### src/rtl/regfile_wb_arbiter_if.sv
// Bus bundle for the register-file writeback arbiter: both writeback
// requesters, the multi-cycle issue port, the decode-stage read probes
// and the register-file write port.
interface regfile_wb_arbiter_if;
    logic        a_req;
    logic [4:0]  a_rd;
    logic [31:0] a_data;
    logic        a_ready;

    logic        b_req;
    logic [4:0]  b_rd;
    logic [31:0] b_data;
    logic        b_ready;

    logic        issue_valid;
    logic [4:0]  issue_rd;
    logic        issue_ready;

    logic [4:0]  ctrl_readRegA;
    logic [4:0]  ctrl_readRegB;
    logic        stall_readA;
    logic        stall_readB;

    logic        ctrl_writeEnable;
    logic [4:0]  ctrl_writeReg;
    logic [31:0] data_writeReg;

    logic        idle;

    // Pipeline side: raises requests, issues ops and probes read indices.
    modport master (
        output a_req, a_rd, a_data,
        output b_req, b_rd, b_data,
        output issue_valid, issue_rd,
        output ctrl_readRegA, ctrl_readRegB,
        input  a_ready, b_ready, issue_ready,
        input  stall_readA, stall_readB,
        input  ctrl_writeEnable, ctrl_writeReg, data_writeReg,
        input  idle
    );

    // Arbiter side.
    modport slave (
        input  a_req, a_rd, a_data,
        input  b_req, b_rd, b_data,
        input  issue_valid, issue_rd,
        input  ctrl_readRegA, ctrl_readRegB,
        output a_ready, b_ready, issue_ready,
        output stall_readA, stall_readB,
        output ctrl_writeEnable, ctrl_writeReg, data_writeReg,
        output idle
    );
endinterface

### src/rtl/regfile_wb_arbiter.sv
// Writeback arbiter for a 32-entry register file. Requester A is a
// single-cycle unit, requester B a multi-cycle unit whose outstanding
// destinations are tracked in a pending scoreboard. A is blocked from
// writing a register that B still owes; contention is round-robin.
module regfile_wb_arbiter (
    input logic                 clock,
    input logic                 ctrl_reset,
    regfile_wb_arbiter_if.slave bus
);

    logic [31:0] pending_q;
    logic [31:0] pending_d;
    logic        rr_q;
    logic        rr_d;

    logic        a_eligible;
    logic        b_eligible;
    logic        grant_a;
    logic        grant_b;
    logic        issue_accept;

    // Eligibility and same-cycle grant selection; rr breaks ties.
    always_comb begin
        a_eligible = bus.a_req && !((bus.a_rd != 5'd0) && pending_q[bus.a_rd]);
        b_eligible = bus.b_req;
        grant_a    = a_eligible && (!b_eligible || !rr_q);
        grant_b    = b_eligible && (!a_eligible || rr_q);
    end

    // Handshake, write-port mux and scoreboard-derived status outputs.
    always_comb begin
        bus.a_ready          = grant_a;
        bus.b_ready          = grant_b;
        bus.ctrl_writeEnable = 1'b0;
        bus.ctrl_writeReg    = 5'd0;
        bus.data_writeReg    = 32'd0;
        if (grant_a) begin
            bus.ctrl_writeEnable = (bus.a_rd != 5'd0);
            bus.ctrl_writeReg    = bus.a_rd;
            bus.data_writeReg    = bus.a_data;
        end else if (grant_b) begin
            bus.ctrl_writeEnable = (bus.b_rd != 5'd0);
            bus.ctrl_writeReg    = bus.b_rd;
            bus.data_writeReg    = bus.b_data;
        end
        bus.issue_ready = (bus.issue_rd == 5'd0) || !pending_q[bus.issue_rd];
        bus.stall_readA = pending_q[bus.ctrl_readRegA];
        bus.stall_readB = pending_q[bus.ctrl_readRegB];
        bus.idle        = ~|pending_q;
    end

    // Next scoreboard and pointer: clear on B writeback, then set on issue so set wins.
    always_comb begin
        issue_accept = bus.issue_valid && bus.issue_ready;
        pending_d    = pending_q;
        rr_d         = rr_q;
        if (grant_b && (bus.b_rd != 5'd0)) begin
            pending_d[bus.b_rd] = 1'b0;
        end
        if (issue_accept && (bus.issue_rd != 5'd0)) begin
            pending_d[bus.issue_rd] = 1'b1;
        end
        pending_d[0] = 1'b0;
        if (a_eligible && b_eligible) begin
            rr_d = grant_a;
        end
    end

    // State registers; reset drops every outstanding write and favours A.
    always_ff @(posedge clock or posedge ctrl_reset) begin
        if (ctrl_reset) begin
            pending_q <= 32'd0;
            rr_q      <= 1'b0;
        end else begin
            pending_q <= pending_d;
            rr_q      <= rr_d;
        end
    end

endmodule
### src/flat_wrapper.sv
// flat-port wrapper written by rule: the top's interface ports become plain ports
module regfile_wb_arbiter_flat 
  (clock, ctrl_reset, bus_a_req, bus_a_rd, bus_a_data, bus_b_req, bus_b_rd, bus_b_data, bus_issue_valid, bus_issue_rd, bus_ctrl_readRegA, bus_ctrl_readRegB, bus_a_ready, bus_b_ready, bus_issue_ready, bus_stall_readA, bus_stall_readB, bus_ctrl_writeEnable, bus_ctrl_writeReg, bus_data_writeReg, bus_idle);
  regfile_wb_arbiter_if bus_i ();
  input logic clock;
  input logic ctrl_reset;
  input wire logic [$bits(bus_i.a_req)-1:0] bus_a_req;
  input wire logic [$bits(bus_i.a_rd)-1:0] bus_a_rd;
  input wire logic [$bits(bus_i.a_data)-1:0] bus_a_data;
  input wire logic [$bits(bus_i.b_req)-1:0] bus_b_req;
  input wire logic [$bits(bus_i.b_rd)-1:0] bus_b_rd;
  input wire logic [$bits(bus_i.b_data)-1:0] bus_b_data;
  input wire logic [$bits(bus_i.issue_valid)-1:0] bus_issue_valid;
  input wire logic [$bits(bus_i.issue_rd)-1:0] bus_issue_rd;
  input wire logic [$bits(bus_i.ctrl_readRegA)-1:0] bus_ctrl_readRegA;
  input wire logic [$bits(bus_i.ctrl_readRegB)-1:0] bus_ctrl_readRegB;
  output wire logic [$bits(bus_i.a_ready)-1:0] bus_a_ready;
  output wire logic [$bits(bus_i.b_ready)-1:0] bus_b_ready;
  output wire logic [$bits(bus_i.issue_ready)-1:0] bus_issue_ready;
  output wire logic [$bits(bus_i.stall_readA)-1:0] bus_stall_readA;
  output wire logic [$bits(bus_i.stall_readB)-1:0] bus_stall_readB;
  output wire logic [$bits(bus_i.ctrl_writeEnable)-1:0] bus_ctrl_writeEnable;
  output wire logic [$bits(bus_i.ctrl_writeReg)-1:0] bus_ctrl_writeReg;
  output wire logic [$bits(bus_i.data_writeReg)-1:0] bus_data_writeReg;
  output wire logic [$bits(bus_i.idle)-1:0] bus_idle;
  assign bus_i.a_req = bus_a_req;
  assign bus_i.a_rd = bus_a_rd;
  assign bus_i.a_data = bus_a_data;
  assign bus_i.b_req = bus_b_req;
  assign bus_i.b_rd = bus_b_rd;
  assign bus_i.b_data = bus_b_data;
  assign bus_i.issue_valid = bus_issue_valid;
  assign bus_i.issue_rd = bus_issue_rd;
  assign bus_i.ctrl_readRegA = bus_ctrl_readRegA;
  assign bus_i.ctrl_readRegB = bus_ctrl_readRegB;
  assign bus_a_ready = bus_i.a_ready;
  assign bus_b_ready = bus_i.b_ready;
  assign bus_issue_ready = bus_i.issue_ready;
  assign bus_stall_readA = bus_i.stall_readA;
  assign bus_stall_readB = bus_i.stall_readB;
  assign bus_ctrl_writeEnable = bus_i.ctrl_writeEnable;
  assign bus_ctrl_writeReg = bus_i.ctrl_writeReg;
  assign bus_data_writeReg = bus_i.data_writeReg;
  assign bus_idle = bus_i.idle;
  regfile_wb_arbiter u_core (.clock(clock), .ctrl_reset(ctrl_reset), .bus(bus_i));
endmodule
### config.mk
export PLATFORM = asap7
export DESIGN_NAME = regfile_wb_arbiter_flat
export DESIGN_NICKNAME = d
export VERILOG_FILES = /design/src/rtl/regfile_wb_arbiter_if.sv /design/src/rtl/regfile_wb_arbiter.sv /design/src/flat_wrapper.sv
export SDC_FILE = /design/constraint.sdc
export NUM_CORES = 1
export LEC_CHECK = 0
export BUFFER_PORTS_ARGS = -buffer_cell BUFx4_ASAP7_75t_R
export CORE_ASPECT_RATIO = 0.7
export CORE_UTILIZATION = 29
export CORNER = BC
export CTS_CLUSTER_DIAMETER = 15
export DETAILED_ROUTE_END_ITERATION = 16
export HOLD_SLACK_MARGIN = 10.0
export MAX_ROUTING_LAYER = M5
export PLACE_DENSITY = 0.55
export SLEW_MARGIN = 10
export SYNTH_ARGS = -nofsm -noshare
export SYNTH_HDL_FRONTEND = slang
export SYNTH_SLANG_ARGS = --single-unit
### constraint.sdc
# times in ps, capacitances in fF
create_clock -name clock -period 230 [get_ports clock]
set_input_delay 11.5 -clock clock [delete_from_list [all_inputs] [get_ports clock]]
set_output_delay 11.5 -clock clock [all_outputs]
set_load 10 [all_outputs]
* Word level (Yosys, flattened, before mapping)
Cells that the tools add are included.
** Storage, ports and cells
- Register bits :: 32
- Logic and storage cells :: 56
- Bits of input ports :: 94
** Cells by class
- Bitwise logic cells :: 3
- Reductions and logical operators :: 24
- Mux-type cells :: 20
- $lt $le $gt $ge :: 7
** Operators by type and width (count)
- 32-bit 2-to-1 mux :: 4
- 32-bit AND :: 1
- 32-bit NOT :: 1
- 32-bit bitwise OR :: 1
- 31-bit OR reduction :: 1
- 5-bit by 6-bit less-than comparator with 1-bit output (second input constant) :: 5
- 1-bit binary-select mux with 5-bit select :: 4
- 5-bit nonzero test :: 3
- 1-bit demux with 5-bit select :: 2
- 5-bit by 1-bit greater-or-equal comparator with 1-bit output (second input constant) :: 2
- 1-bit logical AND :: 10
- 5-bit 2-to-1 mux :: 2
- 1-bit 2-to-1 mux :: 8
- 1-bit logical NOT :: 6
- 5-bit logical NOT :: 1
- 1-bit logical OR :: 3

* Depth between registers and ports, before layout
Gate-level depths: netlist of the first run.
- Depth in word-level cells :: 12
- Depth in mapped cells :: 11
- Mapped depth without buffers :: 7

* Worst setup path after synthesis of the first run
OpenSTA, ideal clock, no wires.
- Path kind :: reg2out
- Start point :: reg u_core.pending_q[15]
- End point :: out bus_data_writeReg[23]
- Path buffers :: 2
- Setup slack :: -22.0 ps
- Cell stages (with the launch flop) :: 10
- Arrival time :: 240.5 ps
- Cells stage by stage :: DFFASRHQNx1 > BUFx2 > NAND2x1 > OA211x2 > OR3x1 > AOI22x1 > AO32x1 > OA21x2 > BUFx3 > AO32x1
** RTL lines
- start, declared :: line regfile_wb_arbiter.sv:11 : logic [31:0] pending_q;
- start signal, assigned :: line regfile_wb_arbiter.sv:75 : pending_q <= pending_d;
- 1-bit binary-select mux with 5-bit select :: line regfile_wb_arbiter.sv:24 : a_eligible = bus.a_req && !((bus.a_rd != 5'd0) && pending_q[bus.a_rd]);
- 1-bit 2-to-1 mux (implied by the code) :: line regfile_wb_arbiter.sv:24
- 1-bit logical AND :: line regfile_wb_arbiter.sv:24
- 1-bit logical NOT :: line regfile_wb_arbiter.sv:24
- 1-bit logical AND :: line regfile_wb_arbiter.sv:24
- 1-bit logical AND :: line regfile_wb_arbiter.sv:26 : grant_a = a_eligible && (!b_eligible || !rr_q);
- net bus_a_ready :: line flat_wrapper.sv:17 : output wire logic [$bits(bus_i.a_ready)-1:0] bus_a_ready;
- 32-bit 2-to-1 mux :: line regfile_wb_arbiter.sv:37 : if (grant_a) begin
- end, declared :: line flat_wrapper.sv:24 : output wire logic [$bits(bus_i.data_writeReg)-1:0] bus_data_writeReg;
The timed path passes the listed nets, and every way through them passes these cells. The select of a mux whose other input is x is not followed.

* Worst setup path after layout of the first run
- Start point :: reg u_core.pending_q[28]
- End point :: out bus_data_writeReg[13]
** Between the ends
- Longest elaborated chain between the ends :: 10
** Ends and longest elaborated chain
- 1-bit binary-select mux with 5-bit select * :: line regfile_wb_arbiter.sv:24
- 1-bit 2-to-1 mux (implied by the code) * :: line regfile_wb_arbiter.sv:24
- 1-bit logical AND * :: line regfile_wb_arbiter.sv:24
- 1-bit logical NOT * :: line regfile_wb_arbiter.sv:24
- 1-bit logical AND * :: line regfile_wb_arbiter.sv:24
- 1-bit logical NOT :: line regfile_wb_arbiter.sv:27 : grant_b = b_eligible && (!a_eligible || rr_q);
- 1-bit logical OR :: line regfile_wb_arbiter.sv:27
- 1-bit logical AND :: line regfile_wb_arbiter.sv:27
- 32-bit 2-to-1 mux :: line regfile_wb_arbiter.sv:41 : end else if (grant_b) begin
- 32-bit 2-to-1 mux * :: line regfile_wb_arbiter.sv:37
Mark *: on every way between the ends. The rest lies on a longest branch, timed or not. The select of a mux whose other input is x is not followed.

==> results of run 1 <==
## registers in the layout, summed over array words and instances (netlist names)
name              count
u_core.pending_q     31
u_core.rr_q           1
## per-stage QoR
stage	area, µm²	instances
after floorplan	57.0	509
after global placement	76.3	758
after detailed placement	76.3	758
after CTS	80.6	774
after global routing	83.2	788
final	83.2	788
## routing by layer
layer / up-vias / routed length [µm]
M7: - / 0
M2: 3267 / 847
M3: 477 / 846
M1: 2225 / -
M6: 0 / 0
M5: 0 / 74
M4: 90 / 289
## critical path: stages, from the launching register on
cell,delay (ps)
DFFASRHQNx1,52
INVx1,13
OA211x2,23
OR3x1,25
NAND3x1,11
AO32x1,23
OA21x2,21
BUFx6f,17
AO32x2,24
BUFx6f,17
## synth_stat cells
library cell,number,area (µm²)
NAND2x1,50,4.37
AO32x1,48,5.60
INVx1,47,2.06
OA211x2,42,4.90
AND3x1,33,2.89
DFFASRHQNx1,32,12.1
AND2x2,31,2.71
OR3x1,31,2.71
AND4x1,28,2.86
BUFx2,28,2.04
AO21x1,23,2.01
AOI21x1,14,1.63
OAI22x1,11,1.60
NOR2x1,8,0.700
OA21x2,7,0.714
BUFx3,6,0.525
AND5x1,5,0.583
AO211x2,5,1.17
BUFx4f,4,0.467
OR2x2,4,0.350
AOI22x1,3,0.437
BUFx6f,3,0.437
NAND3x1,3,0.481
NAND2x2,2,0.292
OR4x1,2,0.204
AO221x1,1,0.146
AO22x1,1,0.131
AOI221x1,1,0.204
INVx2,1,0.0583
OA31x2,1,0.219
OR5x1,1,0.117
TIEHIx1,1,0.0437
XNOR2x2,1,0.160
## cells in the final DEF, fill, tap and decap left out, types with 2 or more instances in the layout
master	instances
OA211x2	42
AOI22x1	3
AND5x1	5
NAND2x1	42
AND3x1	31
BUFx6f	57
BUFx3	68
OR2x2	4
AND4x1	28
AO32x1	10
OR4x1	2
BUFx12f	5
AO21x1	23
AOI21x1	14
AND3x4	2
OR3x1	31
NAND2x2	10
AO211x2	5
BUFx2	6
TIEHIx1	32
AND2x2	28
NOR2x1	8
AO32x2	38
NAND3x1	2
AND2x4	3
BUFx4	98
OA21x2	7
INVx1	47
DFFASRHQNx1	32
OAI22x1	11
## worst max path at each step
stage	start	endpoint	cells after the start
detailed placement	bus_a_rd[0]	bus_data_writeReg[3]	11
finish	u_core.pending_q[28]	bus_data_writeReg[13]	9
floorplan	u_core.pending_q[6]	bus_data_writeReg[13]	10
global placement	bus_a_rd[0]	bus_data_writeReg[3]	11
CTS	u_core.pending_q[24]	bus_data_writeReg[10]	9
global route	u_core.pending_q[28]	bus_data_writeReg[19]	9
## logic make-up after synthesis
family          after synthesis
simple gates                198
compound gates              157
buf+inv                      89
flops                        32
xor+xnor                      1
other cells                   1
## power by group
group | switching, mW | internal (mW) | leakage (nW)
combinational | 0.554 | 0.563 | 50.1
sequential | 0.0566 | 0.279 | 3.77
clock | 0.0798 | 0.0890 | 0.701
total | 0.691 | 0.931 | 54.5
## repair_timing
action,4_1_cts,5_1_grt
gates resized for setup,99,29
pin swaps,19,25
endpoints found under the setup margin,70,75
gates cloned,0,3
hold buffers,5,0
setup buffers,4,11
endpoints found under the hold margin,12,0
## final cells by class
class | instances | share of cell area, %
clock buffers | 7 | 0.982
clock inverters | 1 | 0.0877
inverters | 48 | 2.54
multi-input cells | 356 | 46.6
flip-flops and latches | 32 | 14.6
well taps | 84 | 2.95
tie cells | 32 | 1.68
repair buffers | 228 | 30.6
==> out/results.txt, run 1 <==
Clk_skew: 2.74 ps
Reg2reg setup slack: -37 ps
Global-route wire length before repair: 3010 µm
Global-route M2 utilization: 24.9%
Share of layout cells above drive strength 1: 53.8%
Hpwl dp: 1650 µm
Worst path arrival time: 276 ps
CTS clock-pin slew for the worst setup and hold paths: 17 ps
Final period utilization: 125%
Fillers: 952
Top Usage Layer GRT: M2
GR Util M3: 16.0%
Port Buffers: 137
Post-synthesis simple-gate area fraction: 33.2%
Slew HR: 77.8%
CTS root buf: BUFx4
Critical R2R Capture: u_core.pending_q[17]
GRT Overall Usage: 12.5%
Starting Density: 29.5%
Htree depth: 2
Post-Route WL: 2060 µm
Compound-gate portion of the synthesized area: 34.1%
Seq/Total Area, Yosys: 22.1%
Failing checks: negative setup slack
Area of the die: 249 µm²
Dpl ws: -18.8 ps
CTS tree: done
Worst hold slack: 12.6 ps
Xor and xnor fraction of the mapped netlist area: 0.292%
Post-DRT Antenna Nets: 0
Ys Warns: 1
Setup crit end kind: primary output
Post-route setup slack: -57.8 ps
Final setup vio count: 74
Num CTS Buffers: 5
Maximum VDD drop: 5120 µV
Cells after Synth: 478
Leakage power: 54.5 nW
Drt first pass iters: 4
CP Class: reg2out
Remaining global-route overflow: 0
Final Hold Fails: 0
Startpoint types: register
Storage element area: 12.1 µm²
Average routed wire per standard cell: 2.61 µm
Die height: 13.5 µm
Syn Area/Cell: 0.115 µm²
Largest net degree at the start of global routing: 40
GP Congestion: 0.697
Footprint of the multi-input gates: 38.8 µm²
Die Width: 18.5 µm
Fraction of the mapped netlist area in adder cells: 0%
Crit path max fanout: 21
Max-Cap Viols: 0
Area Overhead vs Synth: 51.3%
Number of global-route vias before repair: 5,392
Outcome: finished, violations left
Clock Latency Late Sink: 42 ps
GR Util M4: 4.05%
End-of-flow core utilization: 44.7%
Pwr dens: 19,500 nW/µm²
Setup TNS: -3030 ps
Yosys reg bits: 32
Max Transition Viols Final: 0
Antenna cells: 0
Slew @ Worst Pin: 70.9 ps
Max clock buf depth: 2
Total power: 1.62 mW
Row cnt: 42
Synthesized cell area: 55.0 µm²
Vias per inst: 7.69
RR Startpoint: u_core.pending_q[7]
Largest family of logic cells by synthesized area: compound AO/OA/AOI/OAI gates
Minimum clock period: 288 ps
RSZ-0062 raised after global routing: true
Final nets: 797
CP required: 219 ps
FMAX: 3.47 GHz
Worst r2r path cells: 11
1st-iter DRT viols: 207
Drt drc: 0
CTS sink cnt: 32
CORE AREA: 186 µm²
Via count: 6,059
Worst hold-check path type: in2async
Synth cell types: 33
I/O pin cnt: 138
Note: power is estimated with default switching activity, not from simulation.
==> run 2: changes to the inputs <==
CORE_MARGIN = 1   (was default)
PLACE_DENSITY = default   (was 0.55)
==> run 2 against run 1 <==
Effect of this change:
- the run still ends with negative setup slack unresolved
- sequential power is essentially flat
- power shrank 0.95%
- die area is the same
- critical endpoint is now bus_data_writeReg[14]
- routed wire length shrank 3.3%
- design area shrank 2.4%
- critical path type unchanged
- sequential share of layout area grew 0.35 points
- clock skew grew 0.43 ps
- worst hold slack lost 0.31 ps
- register-to-register slack gained 9 ps
- combinational power shrank 4%
- critical path depth is the same
- final cell count shrank 1.4%
==> out/results.txt, run 2 (synthesis gave the netlist of run 1 again) <==
CTS root buf: BUFx4 (unchanged)
Starting Density: 29.5% (unchanged)
Global-route wire length before repair: 2990 µm (was 3010 µm)
Port Buffers: 137 (unchanged)
Maximum VDD drop: 5180 µV (was 5120 µV)
Area of the die: 249 µm² (unchanged)
Via count: 5,977 (was 6,059)
CTS sink cnt: 32 (unchanged)
I/O pin cnt: 138 (unchanged)
Die height: 13.5 µm (unchanged)
Row cnt: 42 (unchanged)
Share of layout cells above drive strength 1: 51.9% (was 53.8%)
Max reg flops: 31 (unchanged)
GRT Overall Usage: 12.4% (was 12.5%)
Number of global-route vias before repair: 5,505 (was 5,392)
CTS clock-pin slew for the worst setup and hold paths: 18 ps (was 17 ps)
Worst path arrival time: 276 ps (about the same)
Startpoint types: register (unchanged)
Largest net degree at the start of global routing: 42 (was 40)
CP Class: reg2out (unchanged)
CORE AREA: 186 µm² (unchanged)
1st-iter DRT viols: 174 (was 207)
Area Overhead vs Synth: 47.8% (was 51.3%)
Final setup vio count: 74 (unchanged)
Worst hold slack: 12.3 ps (was 12.6 ps)
Num CTS Buffers: 5 (unchanged)
Clk_skew: 3.17 ps (was 2.74 ps)
Worst hold-check path type: in2reg (was in2async)
CTS tree: done (unchanged)
Sw Share: 42.4% (was 42.6%)
Htree depth: 2 (unchanged)
Dpl ws: -16.7 ps (was -18.8 ps)
Biggest register: u_core.pending_q (unchanged)
Biggest regs: u_core.pending_q: 31 flops, u_core.rr_q: 1 flops (unchanged)
Vias per inst: 7.69 (about the same)
Minimum clock period: 287 ps (was 288 ps)
CP required: 219 ps (about the same)
FMAX: 3.48 GHz (was 3.47 GHz)
Post-DRT Antenna Nets: 0 (unchanged)
Most common cell after layout, fill and taps aside: BUFx4 (unchanged)
Drt first pass iters: 4 (unchanged)
Pwr dens: 19,800 nW/µm² (was 19,500 nW/µm²)
Int Power: 0.925 mW (was 0.931 mW)
Average routed wire per standard cell: 2.56 µm (was 2.61 µm)
Combinational share of power: 66.9% (was 68.9%)
Max Transition Viols Final: 0 (unchanged)
Max clock buf depth: 2 (unchanged)
Drt drc: 0 (unchanged)
Setup crit end kind: primary output (unchanged)
Leakage power: 51.3 nW (was 54.5 nW)
RSZ-0062 raised after global routing: true (unchanged)
Failing checks: negative setup slack (unchanged)
Remaining global-route overflow: 0 (unchanged)
Slew @ Worst Pin: 100 ps (was 70.9 ps)
Sw Pwr: 0.681 mW (was 0.691 mW)
End-of-flow core utilization: 43.6% (was 44.7%)
Reg2reg setup slack: -28 ps (was -37 ps)
Clock Latency Late Sink: 42 ps (about the same)
Sequential Power Share: 20.8% (was 20.7%)
Antenna cells: 0 (unchanged)
Final period utilization: 125% (about the same)
Crit path max fanout: 20 (was 21)
Most frequent cells in the layout: 98 x BUFx4, 67 x BUFx3, 53 x BUFx6f (was 98 x BUFx4, 68 x BUFx3, 57 x BUFx6f)
Final Hold Fails: 0 (unchanged)
Outcome: finished, violations left (unchanged)
Post-route setup slack: -57.3 ps (was -57.8 ps)
Post-Route WL: 1990 µm (was 2060 µm)
GP Congestion: 0.703 (was 0.697)
Clock group share of total power: 12.3% (was 10.4%)
Hpwl dp: 1590 µm (was 1650 µm)
Max-Cap Viols: 0 (unchanged)
Total power: 1.61 mW (was 1.62 mW)
Die Width: 18.5 µm (unchanged)
Slew HR: 68.7% (was 77.8%)
Final nets: 786 (was 797)
run 2: routing by layer:
metal | up-vias | global-route usage [%] | routed length (µm)
M1 | 2204 | - | -
M2 | 3151 | 23.7 | 793
M3 | 526 | 15.0 | 762
M4 | 96 | 5.42 | 337
M5 | 0 | 2.97 | 96
M6 | 0 | - | 0
M7 | - | - | 0
run 2: stage by stage:
| stage | instance area (µm²) | setup TNS, ps | instances |
|---|---|---|---|
| after CTS | 81.0 | -2634 | 776 |
| after floorplan | 57.0 | -89.8 | 509 |
| after detailed placement | 76.5 | -764 | 761 |
| after global routing | 81.2 | -3175 | 777 |
| final | 81.2 | -2775 | 777 |
| after global placement | 76.5 | -732 | 761 |
run 2: layout make-up:
| class | instances | area [µm²] |
|---|---|---|
| tap | 84 | 2.45 |
| clock inverter | 1 | 0.102 |
| sequential | 32 | 12.1 |
| inverter | 48 | 2.11 |
| clock buffer | 7 | 0.977 |
| fill | 919 | 105 |
| tie | 32 | 1.40 |
| timing repair buffer | 217 | 23.8 |
| multi-input combinational | 356 | 38.3 |
run 2: critical path: stages (launching register included):
cell and delay [ps]:
DFFASRHQNx1 51, INVx1 13, OA211x2 24, OR3x1 26
NAND3x1 11, AO32x1 21, OA21x2 21, BUFx6f 18
AO32x2 24, BUFx6f 17
run 2: worst paths after layout:
path,cells after the start,to,from
worst max register to register,10,u_core.pending_q[1],u_core.pending_q[13]
worst min register to register,2,u_core.pending_q[12],u_core.pending_q[12]
worst min-delay path,3,u_core.pending_q[23],bus_issue_rd[2]
worst max-delay path,9,bus_data_writeReg[14],u_core.pending_q[28]
min in group asynchronous,5,u_core.pending_q[28],ctrl_reset
max in group asynchronous,5,u_core.pending_q[4],ctrl_reset
run 2: power groups by stage:
stage | sequential, mW | clock, mW | combinational, mW
global placement | 0.339 | 0 | 0.983
CTS | 0.333 | 0.197 | 1.07
global route | 0.338 | 0.204 | 1.11
detailed placement | 0.340 | 0 | 0.988
finish | 0.333 | 0.198 | 1.07
floorplan | 0.362 | 0 | 0.631
run 2: timing repair:
item	in CTS	in global routing
pin swaps	19	8
gates cloned	1	0
setup endpoints to repair	68	75
hold buffers	1	1
hold endpoints to repair	32	5
resized for setup	100	4
setup buffers	5	1
==> run 3: changes to the inputs <==
CELL_PAD_IN_SITES_DETAIL_PLACEMENT = 0   (was default)
CELL_PAD_IN_SITES_GLOBAL_PLACEMENT = 1   (was default)
PLACE_DENSITY_LB_ADDON = 0.1   (was default)
==> run 3 against run 2 <==
Effect of this change:
- the run still ends with negative setup slack unresolved
- non-clock buffer count up 9
- power about the same
- worst setup slack gained 7.1 ps
- first-iteration DRC count up 47%
- largest power group unchanged
- combinational power rose by 4%
- clock-buffer cell count grew 1
- critical endpoint is now bus_data_writeReg[12]
- highest routed layer unchanged
==> out/results.txt, run 3 (synthesis gave the netlist of run 1 again) <==
Antenna cells: 0 (unchanged)
Share of layout cells above drive strength 1: 52.6% (was 51.9%)
CTS sink cnt: 32 (unchanged)
Slowest Stage Delay on Critical Path: 49 ps (was 51 ps)
Setup crit end kind: primary output (unchanged)
Average routed wire per standard cell: 2.74 µm (was 2.56 µm)
CTS tree: done (unchanged)
CP required: 219 ps (about the same)
Clock group share of total power: 9.7% (was 12.3%)
Final Hold Fails: 0 (unchanged)
Largest net degree at the start of global routing: 36 (was 42)
Combinational share of power: 69.3% (was 66.9%)
CP Class: reg2out (unchanged)
Outcome: finished, violations left (unchanged)
Max-Cap Viols: 0 (unchanged)
Startpoint types: register (unchanged)
Pwr dens: 19,600 nW/µm² (was 19,800 nW/µm²)
Worst Setup SP: u_core.pending_q[29] (was u_core.pending_q[28])
FMAX: 3.57 GHz (was 3.48 GHz)
Hold path start: bus_issue_rd[2] (unchanged)
Htree depth: 2 (unchanged)
WHS Endpoint: u_core.pending_q[23] (unchanged)
Drt drc: 0 (unchanged)
Worst path arrival time: 269 ps (was 276 ps)
Area of the die: 249 µm² (unchanged)
WHS Path Cells: 3 (unchanged)
Maximum VDD drop: 6040 µV (was 5180 µV)
Slew HR: 70.3% (was 68.7%)
Worst r2r path cells: 10 (unchanged)
1st-iter DRT viols: 256 (was 174)
Sw Share: 42.9% (was 42.4%)
Clock Latency Late Sink: 42 ps (about the same)
Int Power: 0.917 mW (was 0.925 mW)
Max clock buf depth: 2 (unchanged)
Worst hold slack: 11.0 ps (was 12.3 ps)
Area Overhead vs Synth: 49.0% (was 47.8%)
Minimum clock period: 280 ps (was 287 ps)
GRT Overall Usage: 13.3% (was 12.4%)
Final Cell Area: 81.9 µm² (was 81.2 µm²)
Top Usage Layer GRT: M2 (unchanged)
CORE AREA: 186 µm² (unchanged)
Most common cell after layout, fill and taps aside: BUFx4 (unchanged)
Vias per inst: 7.78 (was 7.69)
I/O pin cnt: 138 (unchanged)
Die height: 13.5 µm (unchanged)
CTS clock-pin slew for the worst setup and hold paths: 16 ps (was 18 ps)
Setup TNS: -2530 ps (was -2775 ps)
M2 WL: 902 µm (was 793 µm)
Critical R2R Capture: u_core.pending_q[1] (unchanged)
Starting Density: 29.5% (unchanged)
Number of global-route vias before repair: 5,544 (was 5,505)
Most used cell, CP: BUFx6f (unchanged)
Max reg flops: 31 (unchanged)
Area after DPL: 76.8 µm² (was 76.5 µm²)
CP max stage cell: DFFASRHQNx1 (unchanged)
CTS root buf: BUFx4 (unchanged)
Post-Route WL: 2150 µm (was 1990 µm)
End-of-flow core utilization: 44.0% (was 43.6%)
Failing checks: negative setup slack (unchanged)
M3 WL post-DR: 885 µm (was 762 µm)
Reg2reg setup slack: -25 ps (was -28 ps)
Port Buffers: 137 (unchanged)
Crit path max fanout: 15 (was 20)
Footprint of the multi-input gates: 37.9 µm² (was 38.3 µm²)
Most frequent cells in the layout: 98 x BUFx4, 71 x BUFx3, 55 x BUFx6f (was 98 x BUFx4, 67 x BUFx3, 53 x BUFx6f)
Total power: 1.61 mW (about the same)
GP Congestion: 0.660 (was 0.703)
Sequential Power Share: 21.0% (was 20.8%)
Fillers: 999 (was 919)
Final nets: 795 (was 786)
Global-route M2 utilization: 26.1% (was 23.7%)
Sw Pwr: 0.689 mW (was 0.681 mW)
M4 wire len: 233 µm (was 337 µm)
Final setup vio count: 74 (unchanged)
Global-route wire length before repair: 3150 µm (was 2990 µm)
GR Util M4: 3.08% (was 5.42%)
Biggest register: u_core.pending_q (unchanged)
GR Util M3: 17.4% (was 15.0%)
RSZ-0062 raised after global routing: true (unchanged)
Leakage power: 52.3 nW (was 51.3 nW)
Crit path cell chain: NAND2x1 > OA211x2 > OR3x1 > NAND3x1 > AO32x1 > OA21x2 > BUFx6f > AO32x2 > BUFx6f (was INVx1 > OA211x2 > OR3x1 > NAND3x1 > AO32x1 > OA21x2 > BUFx6f > AO32x2 > BUFx6f)
Storage element area: 12.1 µm² (unchanged)
Max Transition Viols Final: 0 (unchanged)
Clk_skew: 2.50 ps (was 3.17 ps)
Hpwl dp: 1690 µm (was 1590 µm)
Die Width: 18.5 µm (unchanged)
Remaining global-route overflow: 0 (unchanged)
Via count: 6,118 (was 5,977)
Post-DRT Antenna Nets: 0 (unchanged)
Drt first pass iters: 4 (unchanged)
Biggest regs: u_core.pending_q: 31 flops, u_core.rr_q: 1 flops (unchanged)
RR Startpoint: u_core.pending_q[13] (unchanged)
Slew @ Worst Pin: 94.9 ps (was 100 ps)
Final period utilization: 122% (was 125%)
Row cnt: 42 (unchanged)
Post-route setup slack: -50.2 ps (was -57.3 ps)
Worst hold-check path type: in2reg (unchanged)
Num CTS Buffers: 5 (unchanged)
## run 3: cell count changes in the layout (fill, tap and decap cells not counted), moves of 2 or more
| cell | before | now |
|---|---|---|
| BUFx3 | 67 | 71 |
| AND3x1 | 31 | 33 |
| AND3x4 | 2 | 0 |
| BUFx12 | 2 | 0 |
| BUFx12f | 2 | 4 |
| BUFx2 | 2 | 4 |
| BUFx6f | 53 | 55 |
| INVx1 | 47 | 45 |
| INVx2 | 1 | 3 |
## run 3: worst max path at each step
stage                            end  slack [ps]  depth (start not counted)
6_report       bus_data_writeReg[12]         -50                          9
5_1_grt         bus_data_writeReg[6]         -58                          9
4_1_cts         bus_data_writeReg[0]         -50                          8
3_5_place_dp    u_core.pending_q[25]         -17                          9
3_3_place_gp    u_core.pending_q[25]         -19                          9
2_1_floorplan  bus_data_writeReg[13]          -6                         10
## run 3: power by group through the flow
stage          Sequential [mW]  Clock [mW]  Combinational (mW)
3_5_place_dp             0.343           0               0.997
2_1_floorplan            0.362           0               0.631
6_report                 0.337       0.156                1.11
5_1_grt                  0.339       0.162                1.15
4_1_cts                  0.335       0.156                1.09
3_3_place_gp             0.343           0               0.999
## run 3: worst max-delay path, delay by kind of cell (launching register included)
family,cells,cell delay (ps)
AO/OA/AOI/OAI,4,96
buffers and inverters,2,36
flip-flops,1,49
AND/OR/NAND/NOR,3,43
## run 3: area by class of cell
cell class / instances / area share (%)
timing repair buffer: 226 / 30.6
sequential: 32 / 14.8
tap: 84 / 2.99
multi-input combinational: 356 / 46.3
inverter: 48 / 2.62
clock buffer: 8 / 1.02
tie: 32 / 1.71
## run 3: metal layers
metal,vias up,share of wire (%)
M1,2222,-
M2,3257,42
M7,-,0
M5,0,6.0
M3,504,41
M4,135,11
M6,0,0
## run 3: stage by stage
stage | std cells | setup slack [ps]
after floorplan | 509 | -5.60
after global placement | 763 | -18.7
after detailed placement | 763 | -16.8
after CTS | 782 | -49.6
after global routing | 786 | -57.7
final | 786 | -50.2
## run 3: what timing repair did
item	4_1_cts	5_1_grt
cloned	2	1
setup buffers	10	3
hold buffers	1	1
endpoints found under the hold margin	32	1
endpoints found under the setup margin	75	75
gates resized for setup	103	10
pin swaps	14	20
